<file path="src/rtl/ray_tri_sequencer_if.sv">
// Ray/triangle sequencer bus: ray FIFO read side, triangle memory port, intersection FIFO write side.
// Latency: none, signal bundle only; triangle memory data is expected one cycle after tri_addr.
// Backpressure: out_full stalls the sequencer; in_empty (first-word fall-through) gates ray pops.
interface ray_tri_sequencer_if #(
    parameter int D_BITS = 32,
    parameter int M_BITS = 12
);
    // ray FIFO (first-word fall-through)
    logic                     in_empty;
    logic                     in_rd_en;
    logic [2:0][D_BITS-1:0]   ray_origin;
    logic [2:0][D_BITS-1:0]   ray_dir;
    logic                     ray_last;

    // triangle memory
    logic [M_BITS-1:0]        tri_addr;
    logic [2:0][D_BITS-1:0]   tri_v0;
    logic [2:0][D_BITS-1:0]   tri_v1;
    logic [2:0][D_BITS-1:0]   tri_v2;

    // intersection input FIFO
    logic                     out_full;
    logic                     out_wr_en;
    logic [2:0][D_BITS-1:0]   out_origin;
    logic [2:0][D_BITS-1:0]   out_dir;
    logic [2:0][D_BITS-1:0]   out_v0;
    logic [2:0][D_BITS-1:0]   out_v1;
    logic [2:0][D_BITS-1:0]   out_v2;
    logic [M_BITS-1:0]        out_triangle_ID;
    logic                     out_dummy;

    // sequencer side
    modport master (
        input  in_empty, ray_origin, ray_dir, ray_last,
        input  tri_v0, tri_v1, tri_v2,
        input  out_full,
        output in_rd_en, tri_addr,
        output out_wr_en, out_origin, out_dir, out_v0, out_v1, out_v2,
        output out_triangle_ID, out_dummy
    );

    // environment side (FIFOs and triangle memory)
    modport slave (
        output in_empty, ray_origin, ray_dir, ray_last,
        output tri_v0, tri_v1, tri_v2,
        output out_full,
        input  in_rd_en, tri_addr,
        input  out_wr_en, out_origin, out_dir, out_v0, out_v1, out_v2,
        input  out_triangle_ID, out_dummy
    );
endinterface

</file>
<file path="src/rtl/ray_tri_sequencer.sv">
// Pops one ray, fetches triangles 0..NUM_TRI-1 and writes one {ray, triangle, ID} record each.
// Latency: 3 cycles per triangle unstalled (FETCH, EMIT, ADV); ray pop adds IDLE+LATCH.
// Backpressure: out_full holds the FSM in EMIT/FLUSH; no write is issued while full. Macro RAY_TRI_SEQ_FLUSH_EN adds the dummy flush record after a last ray.
module ray_tri_sequencer #(
    parameter int D_BITS   = 32,
    parameter int M_BITS   = 12,
    parameter int NUM_TRI  = 16,
    parameter int RAY_BITS = 16
) (
    input  logic                 clock,
    input  logic                 reset,
    ray_tri_sequencer_if.master  bus,
    output logic                 busy,
    output logic [RAY_BITS-1:0]  ray_count
);

    localparam logic [M_BITS-1:0] LAST_ID = M_BITS'(NUM_TRI - 1);

    typedef enum logic [2:0] {
        S_IDLE,
        S_LATCH,
        S_FETCH,
        S_EMIT,
        S_ADV,
        S_DONE
`ifdef RAY_TRI_SEQ_FLUSH_EN
        , S_FLUSH
`endif
    } state_t;

    state_t                  state;
    logic                    in_rd_en_q;
    logic                    out_wr_en_q;
    logic [M_BITS-1:0]       id_q;
    logic [M_BITS-1:0]       tri_addr_q;
    logic [2:0][D_BITS-1:0]  origin_q;
    logic [2:0][D_BITS-1:0]  dir_q;
    logic [2:0][D_BITS-1:0]  v0_q;
    logic [2:0][D_BITS-1:0]  v1_q;
    logic [2:0][D_BITS-1:0]  v2_q;
    logic [M_BITS-1:0]       tri_id_q;
`ifdef RAY_TRI_SEQ_FLUSH_EN
    logic                    last_q;
    logic                    dummy_q;
`endif

    // Sequencer FSM: one ray in flight, one triangle record per FETCH/EMIT/ADV round.
    always_ff @(posedge clock or posedge reset) begin
        if (reset) begin
            state       <= S_IDLE;
            in_rd_en_q  <= 1'b0;
            out_wr_en_q <= 1'b0;
            id_q        <= '0;
            tri_addr_q  <= '0;
            origin_q    <= '0;
            dir_q       <= '0;
            v0_q        <= '0;
            v1_q        <= '0;
            v2_q        <= '0;
            tri_id_q    <= '0;
            ray_count   <= '0;
`ifdef RAY_TRI_SEQ_FLUSH_EN
            last_q      <= 1'b0;
            dummy_q     <= 1'b0;
`endif
        end else begin
            // both strobes are single-cycle pulses unless re-armed below
            in_rd_en_q  <= 1'b0;
            out_wr_en_q <= 1'b0;
            case (state)
                S_IDLE: begin
                    if (!bus.in_empty) begin
                        in_rd_en_q <= 1'b1;
                        state      <= S_LATCH;
                    end
                end
                S_LATCH: begin
                    // FWFT head is still the popped ray on this edge
                    origin_q   <= bus.ray_origin;
                    dir_q      <= bus.ray_dir;
`ifdef RAY_TRI_SEQ_FLUSH_EN
                    last_q     <= bus.ray_last;
`endif
                    id_q       <= '0;
                    tri_addr_q <= '0;
                    state      <= S_FETCH;
                end
                S_FETCH: begin
                    // memory read latency of one cycle
                    state <= S_EMIT;
                end
                S_EMIT: begin
                    // re-registered every stalled cycle; address is unchanged so data is too
                    v0_q     <= bus.tri_v0;
                    v1_q     <= bus.tri_v1;
                    v2_q     <= bus.tri_v2;
                    tri_id_q <= id_q;
`ifdef RAY_TRI_SEQ_FLUSH_EN
                    dummy_q  <= 1'b0;
`endif
                    if (!bus.out_full) begin
                        out_wr_en_q <= 1'b1;
                        state       <= S_ADV;
                    end
                end
                S_ADV: begin
                    if (id_q == LAST_ID) begin
                        ray_count <= ray_count + 1'b1;
                        state     <= S_DONE;
                    end else begin
                        id_q       <= id_q + 1'b1;
                        tri_addr_q <= id_q + 1'b1;
                        state      <= S_FETCH;
                    end
                end
                S_DONE: begin
`ifdef RAY_TRI_SEQ_FLUSH_EN
                    state <= last_q ? S_FLUSH : S_IDLE;
`else
                    state <= S_IDLE;
`endif
                end
`ifdef RAY_TRI_SEQ_FLUSH_EN
                S_FLUSH: begin
                    // ID 0 terminator makes the accumulator emit the frame's last result
                    if (!bus.out_full) begin
                        out_wr_en_q <= 1'b1;
                        tri_id_q    <= '0;
                        dummy_q     <= 1'b1;
                        dir_q       <= '0;
                        v0_q        <= '0;
                        v1_q        <= '0;
                        v2_q        <= '0;
                        state       <= S_IDLE;
                    end
                end
`endif
                default: begin
                    state <= S_IDLE;
                end
            endcase
        end
    end

    // Interface drive from the registered state
    assign bus.in_rd_en        = in_rd_en_q;
    assign bus.tri_addr        = tri_addr_q;
    assign bus.out_wr_en       = out_wr_en_q;
    assign bus.out_origin      = origin_q;
    assign bus.out_dir         = dir_q;
    assign bus.out_v0          = v0_q;
    assign bus.out_v1          = v1_q;
    assign bus.out_v2          = v2_q;
    assign bus.out_triangle_ID = tri_id_q;
`ifdef RAY_TRI_SEQ_FLUSH_EN
    assign bus.out_dummy       = dummy_q;
`else
    assign bus.out_dummy       = 1'b0;
`endif

    assign busy = (state != S_IDLE);

endmodule

</file>
<file path="src/flat_wrapper.sv">
// flat-port wrapper written by rule: the top's interface ports become plain ports
module ray_tri_sequencer_flat 
#(
    parameter int D_BITS   = 32,
    parameter int M_BITS   = 12,
    parameter int NUM_TRI  = 16,
    parameter int RAY_BITS = 16
)
  (clock, reset, busy, ray_count, bus_in_empty, bus_ray_origin, bus_ray_dir, bus_ray_last, bus_tri_v0, bus_tri_v1, bus_tri_v2, bus_out_full, bus_in_rd_en, bus_tri_addr, bus_out_wr_en, bus_out_origin, bus_out_dir, bus_out_v0, bus_out_v1, bus_out_v2, bus_out_triangle_ID, bus_out_dummy);
  ray_tri_sequencer_if #(.D_BITS(D_BITS), .M_BITS(M_BITS)) bus_i ();
  input  logic clock;
  input  logic reset;
  output logic busy;
  output logic [RAY_BITS-1:0] ray_count;
  input wire logic [$bits(bus_i.in_empty)-1:0] bus_in_empty;
  input wire logic [$bits(bus_i.ray_origin)-1:0] bus_ray_origin;
  input wire logic [$bits(bus_i.ray_dir)-1:0] bus_ray_dir;
  input wire logic [$bits(bus_i.ray_last)-1:0] bus_ray_last;
  input wire logic [$bits(bus_i.tri_v0)-1:0] bus_tri_v0;
  input wire logic [$bits(bus_i.tri_v1)-1:0] bus_tri_v1;
  input wire logic [$bits(bus_i.tri_v2)-1:0] bus_tri_v2;
  input wire logic [$bits(bus_i.out_full)-1:0] bus_out_full;
  output wire logic [$bits(bus_i.in_rd_en)-1:0] bus_in_rd_en;
  output wire logic [$bits(bus_i.tri_addr)-1:0] bus_tri_addr;
  output wire logic [$bits(bus_i.out_wr_en)-1:0] bus_out_wr_en;
  output wire logic [$bits(bus_i.out_origin)-1:0] bus_out_origin;
  output wire logic [$bits(bus_i.out_dir)-1:0] bus_out_dir;
  output wire logic [$bits(bus_i.out_v0)-1:0] bus_out_v0;
  output wire logic [$bits(bus_i.out_v1)-1:0] bus_out_v1;
  output wire logic [$bits(bus_i.out_v2)-1:0] bus_out_v2;
  output wire logic [$bits(bus_i.out_triangle_ID)-1:0] bus_out_triangle_ID;
  output wire logic [$bits(bus_i.out_dummy)-1:0] bus_out_dummy;
  assign bus_i.in_empty = bus_in_empty;
  assign bus_i.ray_origin = bus_ray_origin;
  assign bus_i.ray_dir = bus_ray_dir;
  assign bus_i.ray_last = bus_ray_last;
  assign bus_i.tri_v0 = bus_tri_v0;
  assign bus_i.tri_v1 = bus_tri_v1;
  assign bus_i.tri_v2 = bus_tri_v2;
  assign bus_i.out_full = bus_out_full;
  assign bus_in_rd_en = bus_i.in_rd_en;
  assign bus_tri_addr = bus_i.tri_addr;
  assign bus_out_wr_en = bus_i.out_wr_en;
  assign bus_out_origin = bus_i.out_origin;
  assign bus_out_dir = bus_i.out_dir;
  assign bus_out_v0 = bus_i.out_v0;
  assign bus_out_v1 = bus_i.out_v1;
  assign bus_out_v2 = bus_i.out_v2;
  assign bus_out_triangle_ID = bus_i.out_triangle_ID;
  assign bus_out_dummy = bus_i.out_dummy;
  ray_tri_sequencer #(.D_BITS(D_BITS), .M_BITS(M_BITS), .NUM_TRI(NUM_TRI), .RAY_BITS(RAY_BITS)) u_core (.clock(clock), .reset(reset), .bus(bus_i), .busy(busy), .ray_count(ray_count));
endmodule
</file>
<file path="config.mk">
export PLATFORM = asap7
export DESIGN_NAME = ray_tri_sequencer_flat
export DESIGN_NICKNAME = d
export VERILOG_FILES = /design/src/rtl/ray_tri_sequencer_if.sv /design/src/rtl/ray_tri_sequencer.sv /design/src/flat_wrapper.sv
export SDC_FILE = /design/constraint.sdc
export NUM_CORES = 1
export LEC_CHECK = 0
export BUFFER_PORTS_ARGS = -buffer_cell BUFx4_ASAP7_75t_R
export CORE_AREA = 3 3 31.1 31.3
export CORNER = BC
export CTS_BUF_LIST = BUFx8_ASAP7_75t_R BUFx16f_ASAP7_75t_R
export DETAILED_ROUTE_END_ITERATION = 10
export DIE_AREA = 0 0 34.1 34.3
export GPL_TIMING_DRIVEN = 0
export HOLD_SLACK_MARGIN = 5.0
export PLACE_DENSITY = 0.74
export SYNTH_ARGS = -nofsm -noshare
export SYNTH_HDL_FRONTEND = slang
export SYNTH_SLANG_ARGS = --single-unit
</file>
<file path="constraint.sdc">
# times in ps, capacitances in fF
create_clock -name clock -period 940 [get_ports clock]
set_input_delay 47 -clock clock [delete_from_list [all_inputs] [get_ports clock]]
set_output_delay 47 -clock clock [all_outputs]
set_load 5 [all_outputs]
</file>
==> impl_metrics.csv, run 1 <==
group,metric,value,unit
hold_path,hold_class,"in -> reg",
placed_design,placed_area,473.7,um^2
yosys,synthCells,2277,
yosys,synth.top_cell.area_share,58.71,%
yosys,syn_area,339.0,um^2
finish,area_growth,61.22,%
power_and_ir_drop,p_per_area,10430,nW/um^2
finish,antenna_cells,0,
critical_path,r2r-start,"u_core.state[2]",
timing,fin_setup_tns,0,ps
finish,layout.nets,5179,
finish,drive_above_1_share,60.45,%
finish,fillCellCount,3472,
floorplanning,initial_core_util,43.49,%
power_and_ir_drop,pwr-share-seq,29.4,%
timing,hold_viol_final,0,
routing,dr_total_vias,32280,
critical_path,critPathArrivalTime,353,ps
placed_design,io_buffer_count,1006,
power_and_ir_drop,comb_power_share,60.2,%
yosys,ys_types,37,
power_and_ir_drop,p_switching,0.002328,W
critical_path,critPathRequiredTime,1036,ps
floorplanning,core-area,779.4,um^2
timing,period_share,27.37,%
global_route,grt_pass1_vias,28610,
placed_design,place_hpwl,12060,um
routing,routed_wl,15430,um
floorplanning,dieArea,1170,um^2
critical_path,cp-end-kind,"async pin",
timing,setup_viol,0,
hold_path,hp-start,"bus_ray_origin[20]",
finish,final_cell_mix,"1006 x BUFx4, 920 x BUFx2, 532 x INVx1",
power_and_ir_drop,peakVddDrop,4.716,mV
routing,avgRoutedWirePerCell,3.103,um
routing,post_drt_via_cell_ratio,6.490,
run,maxCapViolations,0,
critical_path,path_delay_family,"buffers and inverters",
status,status,"finished, final reports clean",
routing,firstDrtPassIters,4,
timing,slew_viol_final,0,
critical_path,reg2reg_to,"u_core.bus.out_dir[76]",
critical_path,critPathKind,"in -> async",
global_route,grtUsageTotal,15.09,%
yosys,ys_ff_latch,525,
critical_path,start_kind,"primary input",
finish,final_common_cell,"BUFx4",
routing,route.detailed.drc,0,
timing,fin_skew,9.989,ps
clocking,cts_setup_buffers,0,
clocking,clock_latency,80,ps
routing,initialDrtViolationCount,791,
hold_path,hold_depth,4,
finish,final_area,546.5,um^2
clocking,htreeDepth,1,
clocking,clock-sinks,525,
routing,ant_nets,0,
floorplanning,die_h,34.30,um
critical_path,reg2reg_depth,8,
critical_path,critPathMaxFanout,99,
global_route,grt_overflow_total,0,
yosys,yosysTopAreaCell,"DFFASRHQNx1",
yosys,avgSynthCellArea,0.1489,um^2
critical_path,critPathSlowestCell,"BUFx16f",
hold_path,hold_path_end,"u_core.bus.out_origin[20]",
yosys,yosysSeqAreaShare,58.71,%
clocking,cts_tree,"built",
global_route,grt_pass1_wl,20840,um
clocking,cts_buffers,28,
timing,worst_pin_slew,271.9,ps
timing,finalCriticalPeriod,257.3,ps
floorplanning,io_pins,1009,
power_and_ir_drop,p_sw_share,40.85,%
critical_path,path_buf_inv,6,
critical_path,slowest_delay,41,ps
floorplanning,fp-row-count,103,
global_route,grt_max_degree,103,
power_and_ir_drop,p_leak,306.9,nW
timing,fmax,3887,MHz
timing,max_slew_margin,15.02,%
floorplanning,die_w,34.10,um
timing,rsz0062_at_grt,"no",
yosys,yosys_warnings,1,
clocking,cts_buffer_depth,3,
clocking,cts_root_buf,"BUFx8",
power_and_ir_drop,p_int,0.003371,W
yosys,synthTopCellsByArea,"DFFASRHQNx1 59%, OA21x2 15%, OR2x2 7.5%",
clocking,cts.clk_slew.worst_paths,19,ps
timing,layout_setup_ws,682.7,ps
placed_design,place.gp.congestion,0.6426,
critical_path,path_cells,"BUFx2 > BUFx4 > BUFx2 > INVx6 > BUFx16f > BUFx16f",
critical_path,r2r_slack,703,ps
placed_design,preCtsSetupSlack,712.6,ps
power_and_ir_drop,p_clk_share,10.5,%
final cells by class:
class | instances | area, um^2 | share of cell area (%)
Sequential cell | 525 | 199.0 | 36.42
Timing Repair Buffer | 1863 | 166.4 | 30.45
Multi-Input combinational cell | 1096 | 106.6 | 19.51
Inverter | 532 | 23.37 | 4.277
Tie cell | 526 | 23.01 | 4.210
Buffer | 122 | 9.914 | 1.814
Clock buffer | 30 | 9.040 | 1.654
Tap cell | 258 | 7.523 | 1.377
Clock inverter | 22 | 1.575 | 0.2881
worst reg2reg max path, delay by kind of cell (launching register included):
family | cells | stage delay [ps]
AO/OA/AOI/OAI | 1 | 17
flip-flops | 1 | 61
buffers and inverters | 5 | 109
AND/OR/NAND/NOR | 2 | 42
worst max-delay path by stage:
stage                    start               endpoint  slack [ps]  cells after the start
2_1_floorplan            reset    u_core.bus.in_rd_en         390                      1
3_3_place_gp             reset   u_core.bus.out_v0[3]         171                      2
3_5_place_dp   u_core.state[2]  u_core.bus.out_v0[66]         713                      7
4_1_cts        u_core.state[2]                   busy         691                      3
5_1_grt        u_core.state[2]                   busy         688                      3
6_report                 reset  u_core.bus.out_v0[30]         683                      6
cell usage after synthesis:
master,number
NAND3x1,2
OR5x1,4
AND4x1,13
OR2x2,291
BUFx6f,3
DFFASRHQNx1,525
NOR3x1,1
AOI21x1,2
AND3x1,8
AOI22x1,2
AOI211x1,1
OR4x1,6
OAI22x1,2
INVx2,2
TIEHIx1,1
NOR3x2,1
NOR2x1,5
AO31x2,1
AND5x1,3
OR3x1,12
TIELOx1,1
INVx1,530
AND5x2,1
AO21x2,1
OA211x2,4
XNOR2x1,3
XNOR2x2,16
BUFx3,49
BUFx2,68
AO211x2,1
NAND2x1,207
OAI21x1,7
AND2x2,3
BUFx4f,2
AO21x1,4
OA21x2,493
AND3x2,2
layer usage:
layer	global-route usage, %	up-vias	routed length [um]
M7	0	-	0
M6	0.4850	6	58
M5	7.661	20	1390
M4	12.37	683	3370
M3	27.38	3342	6534
M2	27.62	17120	4079
M1	-	11110	-
cells by family (layout without fill, tap and decap cells):
| logic type | count (synthesis) | count (layout) | synth area share (%) |
|---|---|---|---|
| AOI/OAI and AO/OA | 518 | 518 | 15.79 |
| other | 2 | 526 | 0.02581 |
| DFF | 525 | 525 | 58.71 |
| buffers and inverters | 654 | 2569 | 9.799 |
| and+or+nand+nor | 559 | 559 | 14.76 |
| xor gates and xnor gates | 19 | 19 | 0.9119 |
state kept, by name, summed over array words and instances (netlist names):
signal	count
u_core.bus.in_rd_en	1
u_core.bus.out_dir	96
u_core.bus.out_origin	96
u_core.bus.out_triangle_ID	12
u_core.bus.out_v0	96
u_core.bus.out_v1	96
u_core.bus.out_v2	96
u_core.bus.out_wr_en	1
u_core.id_q	12
u_core.ray_count	16
u_core.state	3
per-stage QoR:
step	total power, W	std cells	hold WS [ps]	util [%]
finish	0.005699	4974	6.997	70.11
global route	0.005837	4974	4.885	70.11
CTS	0.005666	4947	-2.433	69.86
detailed placement	0.004963	4070	46.51	60.78
global placement	0.004980	4065	46.34	60.57
floorplan	0.003839	2801	42.17	-
power groups by stage:
| stage | Combinational [W] | Clock (W) | Sequential (W) |
|---|---|---|---|
| 2_1_floorplan | 0.00215 | 0 | 0.00169 |
| 3_3_place_gp | 0.00326 | 0 | 0.00172 |
| 3_5_place_dp | 0.00328 | 0 | 0.00168 |
| 4_1_cts | 0.00340 | 0.000597 | 0.00166 |
| 5_1_grt | 0.00353 | 0.000620 | 0.00169 |
| 6_report | 0.00343 | 0.000596 | 0.00167 |
what timing repair did:
item | CTS | global route
gates resized for setup | 0 | 0
hold endpoints to repair | 558 | 27
hold buffers | 825 | 27
(Power assumes the default switching activity.)
==> inputs of run 2 (changes only) <==
==> constraint.sdc (replaced) <==
# times in ps, capacitances in fF
create_clock -name clock -period 230 [get_ports clock]
set_input_delay 11.5 -clock clock [delete_from_list [all_inputs] [get_ports clock]]
set_output_delay 11.5 -clock clock [all_outputs]
set_load 5 [all_outputs]
==> run 2 against run 1 <==
Against the previous run:
- die area stayed put
- wire length is 28% higher
- clock skew is 5.4 ps higher
- clock-buffer cell count is 2 higher
- final cell count is 20% higher
- the run now ends with negative hold slack, max-slew violations, negative setup slack unresolved
- flip-flop and latch count stayed put
- clock power grew to 4.3 times the previous value
- sequential share of layout area is 4.4 points lower
==> impl_metrics.csv, run 2 (synthesized netlist as in run 1, its figures left out) <==
group,metric,value,unit
timing,setup_viol,316,
timing,holdWs,-15.12,ps
global_route,grt_overflow_total,0,
power_and_ir_drop,p_int,0.01437,W
global_route,grt_pass1_wl,20590,um
routing,firstDrtPassIters,5,
clocking,htreeDepth,1,
global_route,grt_pass1_vias,28580,
routing,ant_nets,0,
routing,routed_wl,19690,um
critical_path,critPathMaxFanout,141,
timing,slew_viol_final,78,
global_route,grt_max_degree,159,
timing,worst_pin_slew,373.1,ps
global_route,grtUsageTotal,14.94,%
critical_path,critPathArrivalTime,344,ps
power_and_ir_drop,comb_power_share,61.6,%
critical_path,critPathKind,"in -> async",
critical_path,critPathRequiredTime,331,ps
finish,layoutNonFillerInstCount,5961,
floorplanning,dieArea,1170,um^2
hold_path,hold_class,"in -> reg",
finish,layout.nets,6167,
clocking,cts.clk_slew.worst_paths,16,ps
timing,fin_skew,15.39,ps
floorplanning,initial_core_util,43.49,%
routing,post_drt_via_cell_ratio,6.851,
power_and_ir_drop,pwr-share-seq,28.2,%
critical_path,start_kind,"primary input",
timing,hold_viol_final,147,
clocking,clock_latency,84,ps
floorplanning,fp-row-count,103,
placed_design,placed_area,473.8,um^2
placed_design,dp_cells,4069,
power_and_ir_drop,p_per_area,39840,nW/um^2
critical_path,r2r_slack,-12,ps
run,maxCapViolations,0,
power_and_ir_drop,p_leak,357.8,nW
floorplanning,die_w,34.10,um
power_and_ir_drop,power,0.02473,W
placed_design,preCtsSetupSlack,7.866,ps
finish,final_common_cell,"BUFx2",
placed_design,place_hpwl,11980,um
finish,final_cell_mix,"1885 x BUFx2, 1006 x BUFx4, 533 x INVx1",
clocking,cts_buffers,29,
routing,dr_total_vias,40840,
finish,area_growth,83.13,%
status,status,"finished with violations",
timing,fmax,4105,MHz
power_and_ir_drop,p_switching,0.01036,W
critical_path,cp-end-kind,"async pin",
timing,period_share,105.9,%
floorplanning,core-area,779.4,um^2
floorplanning,io_pins,1009,
timing,layout_setup_ws,-13.61,ps
routing,initialDrtViolationCount,941,
clocking,cts_tree,"built",
placed_design,io_buffer_count,1006,
status,violations,"negative hold slack, max-slew violations, negative setup slack",
routing,route.detailed.drc,0,
timing,finalCriticalPeriod,243.6,ps
finish,fillCellCount,2382,
timing,max_slew_margin,-16.58,%
finish,final_area,620.7,um^2
finish,antenna_cells,0,
finish,drive_above_1_share,67.28,%
clocking,clock-sinks,525,
clocking,cts_root_buf,"BUFx8",
power_and_ir_drop,p_clk_share,10.3,%
power_and_ir_drop,p_sw_share,41.91,%
routing,avgRoutedWirePerCell,3.304,um
placed_design,place.gp.congestion,0.6302,
clocking,cts_buffer_depth,3,
floorplanning,die_h,34.30,um
power_and_ir_drop,peakVddDrop,18.22,mV
[run 2: cell types whose count changed in the layout (fill, tap and decap cells not counted)]
cell        previous run  this run
INVx5                  3         1
INVx4                  5         3
INVx2                  9         8
BUFx4f                 2         3
BUFx16f               31        32
BUFx8                  4         7
INVx13                 0         1
BUFx3                 49        63
BUFx24                 0         3
INVx3                  4         5
INVx1                532       533
BUFx6f                 3         4
CKINVDCx12             0         1
BUFx2                920      1885
[run 2: metrics by stage]
step / util, % / hold slack (ps) / TNS [ps]
after floorplan: - / 7.248 / 0
after CTS: 69.95 / -43.03 / 0
after detailed placement: 60.79 / 28.45 / 0
final: 79.64 / -15.12 / -1516
after global placement: 60.58 / 27.92 / -37457
after global routing: 79.64 / -15.86 / -1417
[run 2: worst paths after layout]
path	cells past startpoint	startpoint	end
setup / recovery	11	reset	u_core.bus.out_v2[81]
hold / removal	5	bus_tri_v2[63]	u_core.bus.out_v2[63]
setup reg to reg	7	u_core.state[1]	u_core.bus.out_v2[90]
hold reg to reg	2	u_core.bus.out_dir[20]	u_core.bus.out_dir[20]
max in group clock	7	u_core.state[1]	u_core.bus.out_v2[90]
min in group asynchronous	8	reset	u_core.bus.out_v2[31]
[run 2: repair_timing]
item | CTS | global route
endpoints found under the setup margin | 1 | 231
setup buffers | 1 | 11
pin swaps | 0 | 0
gates resized for setup | 0 | 8
endpoints found under the hold margin | 665 | 453
hold buffers | 827 | 994
gates cloned | 0 | 6
[run 2: critical path, cell delays in order]
cell and delay (ps):
BUFx2 11, BUFx2 13, BUFx2 13, BUFx4 17, BUFx2 13, BUFx2 12, BUFx2 28, INVx13 15
BUFx24 31, BUFx24 18, BUFx24 21
[run 2: cell type report]
type | instances | area [um^2] | area share [%]
Buffer | 122 | 10.06 | 1.621
Clock buffer | 32 | 9.390 | 1.513
Clock inverter | 20 | 1.633 | 0.2631
Inverter | 532 | 23.47 | 3.782
Multi-Input combinational cell | 1096 | 106.6 | 17.18
Sequential cell | 525 | 199.0 | 32.06
Tap cell | 258 | 7.523 | 1.212
Tie cell | 526 | 23.01 | 3.706
Timing Repair Buffer | 2849 | 239.9 | 38.64
Timing Repair inverter | 1 | 0.1166 | 0.01879
[run 2: power groups by stage]
stage	clock, W	sequential, W	combinational [W]
final	0.00254	0.00697	0.0152
after global routing	0.00260	0.00700	0.0155
after CTS	0.00248	0.00681	0.0141
after detailed placement	0	0.00688	0.0134
after global placement	0	0.00693	0.0133
after floorplan	0	0.00683	0.00879
[run 2: per-layer routing]
layer  vias up  routed length, um  track usage [%]
M7           -                 24                0
M4        1149               4044            12.48
M3        5693               8931            26.61
M1       13090                  -                -
M2       20840               4646            27.01
M5          50               1971            8.387
M6          12                 76           0.5268
==> inputs of run 3 (changes only) <==
--- a/config.mk
+++ b/config.mk
@@ -6,14 +6,17 @@
 export NUM_CORES = 1
 export LEC_CHECK = 0
 export BUFFER_PORTS_ARGS = -buffer_cell BUFx4_ASAP7_75t_R
-export CORE_AREA = 3 3 31.1 31.3
+export CELL_PAD_IN_SITES_DETAIL_PLACEMENT = 1
+export CELL_PAD_IN_SITES_GLOBAL_PLACEMENT = 1
+export CORE_ASPECT_RATIO = 0.7
+export CORE_MARGIN = 3
+export CORE_UTILIZATION = 36
 export CORNER = BC
 export CTS_BUF_LIST = BUFx8_ASAP7_75t_R BUFx16f_ASAP7_75t_R
 export DETAILED_ROUTE_END_ITERATION = 10
-export DIE_AREA = 0 0 34.1 34.3
 export GPL_TIMING_DRIVEN = 0
 export HOLD_SLACK_MARGIN = 5.0
-export PLACE_DENSITY = 0.74
+export PLACE_DENSITY_LB_ADDON = 0.1
 export SYNTH_ARGS = -nofsm -noshare
 export SYNTH_HDL_FRONTEND = slang
 export SYNTH_SLANG_ARGS = --single-unit
==> run 3 against run 2 <==
Against the previous run:
- the run ends with negative hold slack, negative setup slack unresolved
- maximum frequency increased by 2.6%
- final cell count down 0.79%
- largest cell class unchanged
- clock-buffer cell count did not move
- critical path type is now reg -> reg
==> impl_metrics.csv, run 3 (synthesized netlist as in run 1, its figures left out) <==
group,metric,value,unit
status,status,"finished with violations",
routing,routed_wl,19950,um
routing,avgRoutedWirePerCell,3.374,um
floorplanning,die_h,31.67,um
critical_path,critPathKind,"reg -> reg",
floorplanning,core-area,929.2,um^2
routing,initialDrtViolationCount,603,
critical_path,path_buf_inv,4,
finish,antenna_cells,0,
global_route,grt_pass1_vias,29820,
timing,setup_viol,58,
power_and_ir_drop,power,0.02500,W
power_and_ir_drop,peakVddDrop,11.43,mV
critical_path,critPathSlowestCell,"DFFASRHQNx1",
critical_path,cp-end-kind,"register",
timing,period_share,103.2,%
critical_path,critPathArrivalTime,297,ps
timing,fmax,4212,MHz
critical_path,r2r-start,"u_core.state[0]",
power_and_ir_drop,comb_power_share,62.6,%
global_route,grt_overflow_total,0,
placed_design,place_hpwl,11800,um
timing,worst_pin_slew,301.1,ps
clocking,clock-sinks,525,
critical_path,slowest_delay,56,ps
global_route,grtUsageTotal,13.33,%
timing,slew_viol_final,0,
routing,post_drt_via_cell_ratio,6.526,
power_and_ir_drop,p_switching,0.01033,W
floorplanning,initial_core_util,36.48,%
critical_path,path_delay_family,"buffers and inverters",
clocking,cts.clk_slew.worst_paths,26,ps
critical_path,critPathRequiredTime,290,ps
finish,multi_input_area,106.6,um^2
routing,ant_nets,0,
power_and_ir_drop,p_clk_share,9.7,%
critical_path,cp_common_cell,"BUFx3",
critical_path,start_kind,"register",
power_and_ir_drop,p_sw_share,41.33,%
timing,finalCriticalPeriod,237.4,ps
clocking,cts_tree,"built",
timing,holdWs,-29.19,ps
timing,max_slew_margin,5.918,%
finish,final_cell_mix,"1867 x BUFx2, 1006 x BUFx4, 533 x INVx1",
finish,final_common_cell,"BUFx2",
power_and_ir_drop,p_int,0.01467,W
clocking,cts_buffers,27,
floorplanning,die_w,42.68,um
global_route,grt_max_degree,127,
placed_design,io_buffer_count,1006,
finish,fillCellCount,7672,
clocking,cts_buffer_depth,3,
power_and_ir_drop,pwr-share-seq,27.7,%
finish,drive_above_1_share,67.14,%
power_and_ir_drop,p_per_area,40490,nW/um^2
timing,fin_skew,10.77,ps
run,maxCapViolations,0,
floorplanning,dieArea,1352,um^2
placed_design,preCtsSetupSlack,0.3003,ps
timing,layout_setup_ws,-7.412,ps
status,violations,"negative hold slack, negative setup slack",
clocking,cts_root_buf,"BUFx8",
power_and_ir_drop,p_leak,363.1,nW
hold_path,hold_class,"in -> reg",
critical_path,startpoint,"u_core.state[0]",
clocking,clock_latency,80,ps
hold_path,hp-start,"bus_ray_origin[85]",
routing,firstDrtPassIters,4,
global_route,grt_pass1_wl,21200,um
critical_path,path_cells,"BUFx3 > OR3x1 > BUFx2 > BUFx3 > BUFx3 > NAND2x1 > OA21x2",
floorplanning,io_pins,1009,
floorplanning,fp-row-count,94,
routing,dr_total_vias,38590,
timing,rsz0062_at_grt,"yes",
routing,route.detailed.drc,0,
clocking,htreeDepth,1,
critical_path,critPathMaxFanout,10,
finish,seq_area,199.0,um^2
finish,area_growth,82.20,%
timing,hold_viol_final,84,
placed_design,place.gp.congestion,0.5995,
finish,layout.nets,6147,
==> run 3: metrics by stage <==
stage / util (%) / instances / cell area (um^2) / hold slack [ps] / setup TNS, ps
6_report: 66.46 / 5914 / 617.6 / -29.19 / -148.2
5_1_grt: 66.46 / 5914 / 617.6 / -32.89 / -483.8
4_1_cts: 58.48 / 4916 / 543.4 / -42.74 / 0
3_5_place_dp: 50.94 / 4047 / 473.4 / 23.73 / 0
3_3_place_gp: 50.74 / 4043 / 471.5 / 26.25 / -48075
2_1_floorplan: - / 2801 / 361.9 / 7.248 / 0
==> run 3: what timing repair did <==
action	in CTS	in global routing
endpoints found under the setup margin	22	253
hold buffers	822	988
hold endpoints to repair	684	427
setup buffers	2	6
gates resized for setup	0	14
==> run 3: path summary, 6_finish.rpt <==
path | cells past startpoint | endpoint | slack, ps
min in group asynchronous | 7 | u_core.bus.out_dir[50] | 9
max | 7 | u_core.bus.out_dir[38] | -7
max reg2reg | 7 | u_core.bus.out_dir[38] | -7
min | 4 | u_core.bus.out_origin[85] | -29
max in group asynchronous | 10 | u_core.bus.out_v2[78] | 43
min reg2reg | 2 | u_core.bus.out_triangle_ID[10] | 45
==> run 3: area by class of cell <==
class / count / area share, %
repair buffers: 2832 / 38.61
flip-flops and latches: 525 / 32.22
multi-input cells: 1096 / 17.27
inverters: 532 / 3.801
tie cells: 526 / 3.725
plain buffers: 122 / 1.645
clock buffers: 32 / 1.473
well taps: 236 / 1.114
clock inverters: 13 / 0.1369
==> run 3: power groups by stage <==
stage	Sequential (W)	Combinational (W)	Clock [W]
floorplan	0.00683	0.00879	0
global placement	0.00693	0.0134	0
detailed placement	0.00688	0.0134	0
CTS	0.00679	0.0143	0.00238
global route	0.00698	0.0160	0.00250
finish	0.00693	0.0156	0.00243
==> run 3: worst register-to-register path, stage by stage, from the launching register on <==
cell	delay, ps
DFFASRHQNx1	56
BUFx3	23
OR3x1	20
BUFx2	19
BUFx3	23
BUFx3	41
NAND2x1	17
OA21x2	18
==> run 3: per-layer routing <==
metal / global-route usage [%] / vias up / wire [um] / part of all wire [%]
M7: 0 / - / 5 / 0.025
M6: 0 / 8 / 17 / 0.085
M5: 9.902 / 14 / 2240 / 11
M4: 6.293 / 1029 / 2282 / 11
M3: 26.54 / 3334 / 10230 / 51
M2: 23.22 / 21160 / 5175 / 26
M1: - / 13050 / - / -
